[src/rtl/pipelined_addsub_if.sv]
// rtl/pipelined_addsub_if.sv - Operand and result handshake bundle for pipelined_addsub
interface pipelined_addsub_if #(
   parameter int WIDTH = 11
);
   logic             in_valid;
   logic             in_ready;
   logic [WIDTH-1:0] a;
   logic [WIDTH-1:0] b;
   logic             sub;
   logic             out_valid;
   logic             out_ready;
   logic [WIDTH-1:0] s;
   logic             cout;
   logic             ovf;
   logic             zero;

   // Upstream/downstream side: drives operands and result-ready
   modport master (
      output in_valid, a, b, sub, out_ready,
      input  in_ready, out_valid, s, cout, ovf, zero
   );

   // Arithmetic block side
   modport slave (
      input  in_valid, a, b, sub, out_ready,
      output in_ready, out_valid, s, cout, ovf, zero
   );
endinterface

[src/rtl/pipelined_addsub.sv]
// rtl/pipelined_addsub.sv - Elastic chunked-carry two's-complement adder/subtractor
module pipelined_addsub #(
   parameter int WIDTH  = 11,
   parameter int STAGES = 3
) (
   input  logic              clk,
   input  logic              rst_n,
   pipelined_addsub_if.slave bus
);
   // Chunk width; trailing chunks may be short or empty when WIDTH is not a multiple
   localparam int CH = (WIDTH + STAGES - 1) / STAGES;

   // Per-stage state: res holds finished sum bits low and raw A bits above
   logic [STAGES-1:0] vld_q;
   logic [WIDTH-1:0]  res_q [STAGES];
   logic [WIDTH-1:0]  opb_q [STAGES];
   logic [STAGES-1:0] cy_q;
   logic [STAGES-1:0] ovf_q;
   logic              zero_q;

   logic [STAGES-1:0] adv;
   logic [STAGES-1:0] src_vld;
   logic [STAGES-1:0] src_cy;
   logic [STAGES-1:0] src_ovf;
   logic [WIDTH-1:0]  src_res [STAGES];
   logic [WIDTH-1:0]  src_opb [STAGES];
   logic [WIDTH-1:0]  nxt_res [STAGES];
   logic [STAGES-1:0] nxt_cy;
   logic [STAGES-1:0] nxt_ovf;
   logic              nxt_zero;
   logic [WIDTH-1:0]  b_inv;

   assign b_inv = bus.b ^ {WIDTH{bus.sub}};

   // Feed of each stage: the input beat for stage 0, the previous register otherwise
   always_comb begin
      src_vld[0] = bus.in_valid;
      src_res[0] = bus.a;
      src_opb[0] = b_inv;
      src_cy[0]  = bus.sub;
      src_ovf[0] = 1'b0;
      for (int k = 1; k < STAGES; k++) begin
         src_vld[k] = vld_q[k-1];
         src_res[k] = res_q[k-1];
         src_opb[k] = opb_q[k-1];
         src_cy[k]  = cy_q[k-1];
         src_ovf[k] = ovf_q[k-1];
      end
   end

   // Ripple each stage's own chunk; overflow is resolved where the MSB is summed
   always_comb begin : chunk_add
      logic c;
      logic t;
      c = 1'b0;
      t = 1'b0;
      for (int k = 0; k < STAGES; k++) begin
         nxt_res[k] = src_res[k];
         nxt_ovf[k] = src_ovf[k];
         c = src_cy[k];
         for (int i = 0; i < WIDTH; i++) begin
            if ((i >= k * CH) && (i < (k + 1) * CH)) begin
               nxt_res[k][i] = src_res[k][i] ^ src_opb[k][i] ^ c;
               t = (src_res[k][i] & src_opb[k][i]) | (c & (src_res[k][i] ^ src_opb[k][i]));
               if (i == WIDTH - 1) begin
                  nxt_ovf[k] = c ^ t;
               end
               c = t;
            end
         end
         nxt_cy[k] = c;
      end
   end

   assign nxt_zero = (nxt_res[STAGES-1] == '0);

   // Ready chain: a stage moves when it is empty or the stage after it moves
   always_comb begin
      adv = '0;
      adv[STAGES-1] = !vld_q[STAGES-1] || bus.out_ready;
      for (int k = STAGES - 2; k >= 0; k--) begin
         adv[k] = !vld_q[k] || adv[k+1];
      end
   end

   // Stage registers; data only loads with a valid beat so the output holds when drained
   always_ff @(posedge clk) begin
      if (!rst_n) begin
         vld_q  <= '0;
         cy_q   <= '0;
         ovf_q  <= '0;
         zero_q <= 1'b0;
         for (int k = 0; k < STAGES; k++) begin
            res_q[k] <= '0;
            opb_q[k] <= '0;
         end
      end else begin
         for (int k = 0; k < STAGES; k++) begin
            if (adv[k]) begin
               vld_q[k] <= src_vld[k];
               if (src_vld[k]) begin
                  res_q[k] <= nxt_res[k];
                  opb_q[k] <= src_opb[k];
                  cy_q[k]  <= nxt_cy[k];
                  ovf_q[k] <= nxt_ovf[k];
               end
            end
         end
         if (adv[STAGES-1] && src_vld[STAGES-1]) begin
            zero_q <= nxt_zero;
         end
      end
   end

   assign bus.in_ready  = adv[0];
   assign bus.out_valid = vld_q[STAGES-1];
   assign bus.s         = res_q[STAGES-1];
   assign bus.cout      = cy_q[STAGES-1];
   assign bus.ovf       = ovf_q[STAGES-1];
   assign bus.zero      = zero_q;
endmodule
[src/flat_wrapper.sv]
// flat-port wrapper written by rule: the top's interface ports become plain ports
module pipelined_addsub_flat 
#(
   parameter int WIDTH  = 11,
   parameter int STAGES = 3
)
  (clk, rst_n, bus_in_valid, bus_a, bus_b, bus_sub, bus_out_ready, bus_in_ready, bus_out_valid, bus_s, bus_cout, bus_ovf, bus_zero);
  pipelined_addsub_if #(.WIDTH(WIDTH)) bus_i ();
  input  logic clk;
  input  logic rst_n;
  input wire logic [$bits(bus_i.in_valid)-1:0] bus_in_valid;
  input wire logic [$bits(bus_i.a)-1:0] bus_a;
  input wire logic [$bits(bus_i.b)-1:0] bus_b;
  input wire logic [$bits(bus_i.sub)-1:0] bus_sub;
  input wire logic [$bits(bus_i.out_ready)-1:0] bus_out_ready;
  output wire logic [$bits(bus_i.in_ready)-1:0] bus_in_ready;
  output wire logic [$bits(bus_i.out_valid)-1:0] bus_out_valid;
  output wire logic [$bits(bus_i.s)-1:0] bus_s;
  output wire logic [$bits(bus_i.cout)-1:0] bus_cout;
  output wire logic [$bits(bus_i.ovf)-1:0] bus_ovf;
  output wire logic [$bits(bus_i.zero)-1:0] bus_zero;
  assign bus_i.in_valid = bus_in_valid;
  assign bus_i.a = bus_a;
  assign bus_i.b = bus_b;
  assign bus_i.sub = bus_sub;
  assign bus_i.out_ready = bus_out_ready;
  assign bus_in_ready = bus_i.in_ready;
  assign bus_out_valid = bus_i.out_valid;
  assign bus_s = bus_i.s;
  assign bus_cout = bus_i.cout;
  assign bus_ovf = bus_i.ovf;
  assign bus_zero = bus_i.zero;
  pipelined_addsub #(.WIDTH(WIDTH), .STAGES(STAGES)) u_core (.clk(clk), .rst_n(rst_n), .bus(bus_i));
endmodule
[config.mk]
export PLATFORM = ihp-sg13g2
export DESIGN_NAME = pipelined_addsub_flat
export DESIGN_NICKNAME = d
export VERILOG_FILES = /design/src/rtl/pipelined_addsub_if.sv /design/src/rtl/pipelined_addsub.sv /design/src/flat_wrapper.sv
export SDC_FILE = /design/constraint.sdc
export NUM_CORES = 1
export LEC_CHECK = 0
export BUFFER_PORTS_ARGS = -buffer_cell sg13g2_buf_2
export CORE_UTILIZATION = 58
export DETAILED_ROUTE_END_ITERATION = 10
export GPL_TIMING_DRIVEN = 0
export MAX_ROUTING_LAYER = Metal4
export PLACE_DENSITY = 0.83
export REMOVE_ABC_BUFFERS = 1
export SLEW_MARGIN = 20
export SYNTH_ARGS = -nofsm -noshare
export SYNTH_HDL_FRONTEND = slang
export SYNTH_SLANG_ARGS = --single-unit
[constraint.sdc]
create_clock -name clk -period 2.8 [get_ports clk]
set_clock_uncertainty 0.15 [all_clocks]
set_input_delay 0.56 -clock clk [delete_from_list [all_inputs] [get_ports clk]]
set_output_delay 0.56 -clock clk [all_outputs]
set_load 0.01 [all_outputs]
==> flow_summary.toml, run 1 <==
[clocking]
cts_setup_buffers = 0
cts_tree = "built"
htreeDepth = 3
clock-sinks = 51
cts.clk_slew.worst_paths_ps = 40
numCtsBuffers = 9
cts-resized-gates = 0
cts.path.max_buffers = 2
cts-root-buf = "buf_4"
clkLatencyLatePin_ps = 230
hold_buffers = 0

[synthesis]
ys_types = 30
yosys_warnings = 1
ys_ff_latch = 51
synth_most_common_cell = "nand2_1"
synth_ff_type = "dfrbpq_1"
yosysSeqAreaShare = 0.517
avgSynthCellArea_sq_um = 15.8
yosysTopAreaCell = "dfrbpq_1"
ys_top_cells_by_area = "dfrbpq_1, nand2_1, a21oi_1"
netlist_area_sq_um = 4830
synth_top_cell_area_share = 0.517
netlist_top_cells_count = "nand2_1, dfrbpq_1, a21oi_1, inv_1"
synthCells = 306

[grt]
gr-total-overflow = 0
grtUsageTotal = 0.0994
grt_antenna_before_repair = 0
grt_pass1_wl_mm = 12.7
grt_pass1_vias = 2204
grt_max_degree = 9

[cells_and_area]
final_nets = 433
stdcell_area_sq_um = 5660
final_layout_size_suffix_gt1_frac = 0.137
syn_to_final_growth_pct = 17.3
diodes = 0
fillerInstances = 378

[sta]
min_period_ps = 1730
setup_viol = 0
worst_slew_pin_slew_ps = 209
hold_viol = 0
fin_crit_sh = 0.618
fmax_mhz = 578
slew_headroom = 0.917
slew_violations = 0
rsz0062_at_grt = "no"
drv_fanout = 0
setup-tns-final_ps = 0

[worst_setup_path]
crit_end = "bus_in_ready"
start_kind = "input port"
r2r_start = "u_core.vld_q[2]"
required_ps = 2090
crit_fanout = 4
r2r_slack_ps = 1380
worst_setup_path_end_kind = "output pin"
startpoint = "bus_out_ready"
arrival_ps = 1020
worst_r2r_path_depth = 7
worstSetupPathType = "input port to output pin"
rr_endpoint = "u_core.res_q[0][6]"

[hold_path]
hold_class = "register to register"

[detailed_routing]
vias = 2152
routedWlPerCell_um = 19.1
drt_pass1_iterations = 4
drt-total-wl_mm = 7.82
antenna_left = 0
wl_metal2_mm = 4.20
drt_iter0_drc = 109
viasPerCell = 5.26
drc = 0
wl_metal4_um = 216
metal3_length_mm = 3.41

[placement]
dp_hpwl_mm = 6.24
placed_area_sq_um = 5510
io_buffers = 42
gp_congestion = 0.601

[die]
rows = 23
die_w_um = 126
dieArea_sq_um = 15900
coreArea_sq_um = 7890
io_pins = 43
initial_core_util = 0.612
die_y_um = 126
tapCellCount = 0

[pwr]
vdd_drop_max_uv = 3740
power_mw = 1.43
power_per_cell_area_nw_per_um2 = 252
p_leak_nw = 164

[flow_run]
drv_cap = 0

[run_status]
status = "finished clean"
flip-flops by register name (all words and copies together), names as in the netlist:
name and count:
u_core.res_q 33, u_core.opb_q 10, u_core.cy_q 3, u_core.vld_q 3
u_core.bus.zero 1, u_core.ovf_q 1
cell families after synthesis:
family / share of synthesized area
mux: 0.00376
other cells: 0.00150
simple gates: 0.183
flops: 0.517
compound gates: 0.145
xor+xnor: 0.0842
buf+inv: 0.0657
report_power, final:
part	switching, mW	internal (mW)
clock	0.151	0.124
sequential	0.0146	1.02
combinational	0.0697	0.0507
layout by cell type (no fill, tap or decap):
master and instances:
dfrbpq_1 51, inv_1 23, o21ai_1 11, xor2_1 15, nor4_1 2, tiehi 51, or4_1 2, nand2_2 1
nor3_1 4, or2_1 1, buf_2 42, xnor2_1 13, buf_4 9, nor2b_1 2, nand3_1 7, a21o_2 2
a22oi_1 11, nand2_1 64, a21oi_2 1, mux2_1 1, or3_1 1, and3_1 1, nand4_1 2, nand2b_1 3
a21oi_1 48, nor2_1 16, and2_1 3, buf_1 21, nor2b_2 1
through the flow:
stage | util | std cells | setup WS, ps | hold WS, ps
finish | 0.718 | 409 | 1070 | 134
detailed placement | 0.698 | 395 | 944 | 128
CTS | 0.718 | 409 | 1080 | 141
global placement | 0.679 | 374 | 587 | 124
floorplan | - | 332 | 1130 | 123
global route | 0.718 | 409 | 1040 | 163
metal layers:
metal | vias up | part of all wire | global-route usage
Metal1 | 1193 | - | -
Metal2 | 931 | 0.54 | 0.183
Metal3 | 28 | 0.44 | 0.108
Metal4 | 0 | 0.028 | 0.00479
Metal5 | - | 0 | -
cell type report:
class / instances / area, sq um / share of cell area
Inverter: 18 / 98.0 / 0.0173
Clock inverter: 5 / 27.2 / 0.00480
Sequential cell: 51 / 2500 / 0.441
Clock buffer: 9 / 131 / 0.0231
Timing Repair Buffer: 63 / 533 / 0.0942
Multi-Input combinational cell: 212 / 2010 / 0.354
Tie cell: 51 / 370 / 0.0653
how the worst min path moves through the flow:
stage / start / end / depth (start not counted)
6_report: u_core.ovf_q[2] / u_core.ovf_q[2] / 2
5_1_grt: u_core.bus.zero / u_core.bus.zero / 2
4_1_cts: u_core.ovf_q[2] / u_core.ovf_q[2] / 2
3_5_place_dp: u_core.ovf_q[2] / u_core.ovf_q[2] / 2
3_3_place_gp: u_core.bus.zero / u_core.bus.zero / 2
2_1_floorplan: u_core.res_q[0][3] / u_core.res_q[0][14] / 2
critical path: stages:
cell     delay (ps)
buf_2            60
nor2b_2          80
nand3_1         180
buf_2           140
Power figures use the tool's default switching activity.
==> run 2, diff against run 1 <==
--- a/config.mk
+++ b/config.mk
@@ -6,11 +6,11 @@
 export NUM_CORES = 1
 export LEC_CHECK = 0
 export BUFFER_PORTS_ARGS = -buffer_cell sg13g2_buf_2
-export CORE_UTILIZATION = 58
+export CORE_UTILIZATION = 51
 export DETAILED_ROUTE_END_ITERATION = 10
 export GPL_TIMING_DRIVEN = 0
 export MAX_ROUTING_LAYER = Metal4
-export PLACE_DENSITY = 0.83
+export PLACE_DENSITY = 0.77
 export REMOVE_ABC_BUFFERS = 1
 export SLEW_MARGIN = 20
 export SYNTH_ARGS = -nofsm -noshare
==> constraint.sdc (replaced) <==
create_clock -name clk -period 1.4 [get_ports clk]
set_clock_uncertainty 0.15 [all_clocks]
set_input_delay 0.28 -clock clk [delete_from_list [all_inputs] [get_ports clk]]
set_output_delay 0.28 -clock clk [all_outputs]
set_load 0.01 [all_outputs]
==> run 2 against run 1 <==
  * Via count about the same
  * Sequential power rose by 100%
  * Non-clock buffer count rose by 2
  * Sequential share of layout area is 0.24 points lower
  * Hold slack worse by 68 ps
==> flow_summary.toml, run 2 (synthesis results as in run 1) <==
[worst_setup_path]
required_ps = 970
startpoint = "u_core.vld_q[2]"
arrival_ps = 890
start_kind = "register"
crit_fanout = 4
r2r_start = "u_core.vld_q[2]"
worstSetupPathType = "register to output pin"
worst_setup_path_end_kind = "output pin"

[grt]
grt_pass1_vias = 2179
grt_antenna_before_repair = 0
grt_pass1_wl_mm = 12.6
grt_max_degree = 9
gr-total-overflow = 0
grtUsageTotal = 0.0898

[placement]
gp_congestion = 0.633
placed_area_sq_um = 5510
io_buffers = 42
dp_hpwl_mm = 6.28
pre_cts_ws_ps = -338

[detailed_routing]
drt_iter0_drc = 121
drc = 0
viasPerCell = 5.23
vias = 2151
antenna_left = 0
drt_pass1_iterations = 4
routedWlPerCell_um = 19.3
drt-total-wl_mm = 7.94

[die]
io_pins = 43
initial_core_util = 0.527
coreArea_sq_um = 9160
rows = 25
tapCellCount = 0
die_w_um = 132
dieArea_sq_um = 17500
die_y_um = 132

[run_status]
status = "finished clean"

[sta]
slew_violations = 0
drv_fanout = 0
setup-tns-final_ps = 0
fin_crit_sh = 0.946
setup_slack_ps = 75.8
hold_viol = 0
setup_viol = 0
worst_slew_pin_slew_ps = 196
fmax_mhz = 755
min_period_ps = 1320
rsz0062_at_grt = "yes"
slew_headroom = 0.922

[clocking]
cts.clk_slew.worst_paths_ps = 50
cts.path.max_buffers = 2
clkLatencyLatePin_ps = 240
cts-root-buf = "buf_4"
hold_buffers = 0
cts_tree = "built"
numCtsBuffers = 9
htreeDepth = 3
clock-sinks = 51

[cells_and_area]
diodes = 0
final_cell_mix = "nand2_1, buf_2, tiehi"
reg_top3 = "u_core.res_q x33, u_core.opb_q x10"
largest_register = "u_core.res_q"
layout.cells.most_common = "nand2_1"
syn_to_final_growth_pct = 18.0
largest_reg_flops = 33
final_nets = 435
final_layout_size_suffix_gt1_frac = 0.163
stdcell_area_sq_um = 5700

[pwr]
p_leak_nw = 232
vdd_drop_max_uv = 4930
power_per_cell_area_nw_per_um2 = 504
power_mw = 2.87

[flow_run]
drv_cap = 0

[hold_path]
worstHoldStart = "bus_a[7]"
hold_class = "input port to register"
run 2: cell types whose count changed in the layout (fill, tap and decap cells not counted), sizes merged:
cell  previous run  this run
buf             72        74
run 2: metal layers:
layer   global-route usage  part of all wire  wire length [um]  vias up
Metal3               0.102              0.45              3550       15
Metal1                   -                 -                 -     1202
Metal2               0.164              0.54              4310      934
Metal4                   0             0.011                85        0
Metal5                   -                 0                 0        -
run 2: cell type report:
class | instances | area [sq um]
clock buffer | 9 | 131
sequential | 51 | 2500
fill | 526 | 3460
timing repair buffer | 65 | 566
tie | 51 | 370
multi-input combinational | 212 | 2010
clock inverter | 5 | 27.2
inverter | 18 | 98.0
run 2: repair_timing:
item / CTS / global route
setup endpoints to repair: 22 / 27
resized for setup: 2 / 9
setup buffers: 1 / 1
pin swaps: 1 / 1
run 2: path summary, 6_finish.rpt:
kind | endpoint | slack, ps | cells after the start
setup reg to reg | u_core.res_q[0][9] | 120 | 7
hold reg to reg | u_core.bus.zero | 140 | 2
hold / removal | u_core.res_q[0][7] | 70 | 3
setup / recovery | bus_in_ready | 80 | 4
run 2: worst max-delay path, stage by stage (launching register included):
cell	delay, ps
dfrbpq_2	190
nor2b_2	130
nand3_1	150
buf_1	110
buf_2	80
run 2: power by group:
part           internal [mW]  switching, mW
logic                  0.105          0.141
clock network          0.248          0.314
registers               2.04         0.0282
total                   2.39          0.483
run 2: per-stage QoR:
stage	instances	hold slack, ps	util
after floorplan	332	123	-
after global placement	374	124	0.584
after detailed placement	395	128	0.601
after CTS	410	55.5	0.619
after global routing	411	41.4	0.622
final	411	66.6	0.622
==> run 3, diff against run 2 <==
--- a/config.mk
+++ b/config.mk
@@ -6,11 +6,13 @@
 export NUM_CORES = 1
 export LEC_CHECK = 0
 export BUFFER_PORTS_ARGS = -buffer_cell sg13g2_buf_2
-export CORE_UTILIZATION = 51
+export CELL_PAD_IN_SITES_DETAIL_PLACEMENT = 0
+export CELL_PAD_IN_SITES_GLOBAL_PLACEMENT = 1
+export CORE_UTILIZATION = 41
 export DETAILED_ROUTE_END_ITERATION = 10
 export GPL_TIMING_DRIVEN = 0
 export MAX_ROUTING_LAYER = Metal4
-export PLACE_DENSITY = 0.77
+export PLACE_DENSITY_LB_ADDON = 0.1
 export REMOVE_ABC_BUFFERS = 1
 export SLEW_MARGIN = 20
 export SYNTH_ARGS = -nofsm -noshare
==> run 3 against run 2 <==
  * Cell area is 0.57% higher
  * Hold slack lost 6.9 ps
  * Count of clock-buffer cells in the layout unchanged
  * Clock power barely moved
  * Setup slack worse by 30 ps
  * Wire length is 3.8% higher
  * Non-clock buffer count stayed put
==> flow_summary.toml, run 3 (synthesis results as in run 1) <==
[detailed_routing]
drt-total-wl_mm = 8.24
vias = 2104
routedWlPerCell_um = 20.1
drt_pass1_iterations = 4
antenna_left = 0
viasPerCell = 5.12
drc = 0
drt_iter0_drc = 111

[clocking]
cts.path.max_buffers = 2
htreeDepth = 3
clkLatencyLatePin_ps = 230
clock-sinks = 51
hold_buffers = 0
cts-root-buf = "buf_4"
numCtsBuffers = 9
cts.clk_slew.worst_paths_ps = 50
cts_tree = "built"

[sta]
fin_crit_sh = 0.968
rsz0062_at_grt = "yes"
fmax_mhz = 738
setup-tns-final_ps = 0
drv_fanout = 0
min_period_ps = 1350
slew_headroom = 0.920
slew_violations = 0
setup_viol = 0
worst_slew_pin_slew_ps = 200
hold_viol = 0

[hold_path]
whs_path_depth = 3
min_to = "u_core.res_q[0][5]"
hold_class = "input port to register"
worstHoldStart = "bus_a[5]"

[cells_and_area]
final_cell_mix = "nand2_1, tiehi, dfrbpq_1"
multiInputGateArea_sq_um = 2010
final_layout_size_suffix_gt1_frac = 0.173
syn_to_final_growth_pct = 18.7
final_cells = 411
reg_top3 = "u_core.res_q x33, u_core.opb_q x10"
seqCellArea_sq_um = 2500
layout.cells.most_common = "nand2_1"
final_nets = 435
largest_reg_flops = 33
largest_register = "u_core.res_q"
diodes = 0
fillerInstances = 680

[worst_setup_path]
start_kind = "register"
critical_path.most_common_cell = "buf_2"
arrival_ps = 920
path_cells = "nor2b_2 -> nand3_1 -> buf_2 -> buf_2"
crit_path_max_incr_delay_ps = 200
r2r_start = "u_core.vld_q[2]"
rr_endpoint = "u_core.opb_q[0][8]"
r2r_slack_ps = 90
worst_setup_path_end_kind = "output pin"
crit_fanout = 4
crit_slowest_cell = "dfrbpq_2"
required_ps = 970
worst_r2r_path_depth = 7
worstSetupPathType = "register to output pin"

[die]
coreArea_sq_um = 11400
rows = 28
dieArea_sq_um = 20600
io_pins = 43
die_w_um = 144
die_y_um = 144
initial_core_util = 0.423
tapCellCount = 0

[run_status]
status = "finished clean"

[pwr]
vdd_drop_max_uv = 7650
power_per_cell_area_nw_per_um2 = 502
p_leak_nw = 377

[grt]
gr-total-overflow = 0
grt_pass1_vias = 2245
grt_antenna_before_repair = 0
grt_pass1_wl_mm = 13.3
grtUsageTotal = 0.0800
grt_max_degree = 9

[placement]
io_buffers = 42
dp_hpwl_mm = 6.45
place_inst = 395
gp_congestion = 0.591

[flow_run]
drv_cap = 0
## run 3: stage by stage
step	hold WS (ps)	utilization	instance area, sq um	worst slack (ps)	power (mW)
3_3_place_gp	122	0.468	5350	-659	2.31
2_1_floorplan	123	-	4970	10.4	2.24
6_report	59.7	0.501	5730	45.4	2.88
5_1_grt	38.5	0.501	5730	-36.8	2.99
4_1_cts	50.9	0.499	5700	1.04	2.90
3_5_place_dp	126	0.482	5510	-551	2.33
## run 3: how the worst max path moves through the flow
stage               depth (start not counted)       startpoint             endpoint  slack (ps)
CTS                                         7  u_core.vld_q[2]  u_core.opb_q[0][10]           1
floorplan                                   4            rst_n       u_core.cy_q[2]          10
detailed placement                         10            rst_n  u_core.res_q[0][25]        -550
global route                                4  u_core.vld_q[2]         bus_in_ready         -40
global placement                            5            rst_n       u_core.cy_q[2]        -660
finish                                      4  u_core.vld_q[2]         bus_in_ready          50
## run 3: where the power goes
group          switching, mW  internal [mW]  total, mW
combinational          0.141          0.108      0.249
clock                  0.313          0.248      0.561
sequential            0.0283           2.04       2.07
## run 3: layout make-up
type                       instances  share of cell area
clock buffer                       9              0.0228
clock inverter                     5             0.00475
inverter                          18              0.0174
multi-input combinational        212               0.351
sequential                        51               0.436
tie                               51              0.0646
timing repair buffer              65               0.103
## run 3: timing repair
action                                  4_1_cts  5_1_grt
gates resized for setup                      11        8
setup buffers                                 1        2
pin swaps                                     1        1
endpoints found under the setup margin       27       27
## run 3: critical path: cells and delay by family, from the launching register on
kind                   cells  cell delay [ps]
AND/OR/NAND/NOR            2              290
flip-flops                 1              200
buffers and inverters      2              200
## run 3: routing by layer
layer | vias to the layer above | wire length (um) | track usage | part of all wire
Metal1 | 1203 | - | - | -
Metal2 | 893 | 4550 | 0.144 | 0.55
Metal3 | 8 | 3670 | 0.0922 | 0.44
Metal4 | 0 | 26 | 0 | 0.0032
Metal5 | - | 0 | - | 0
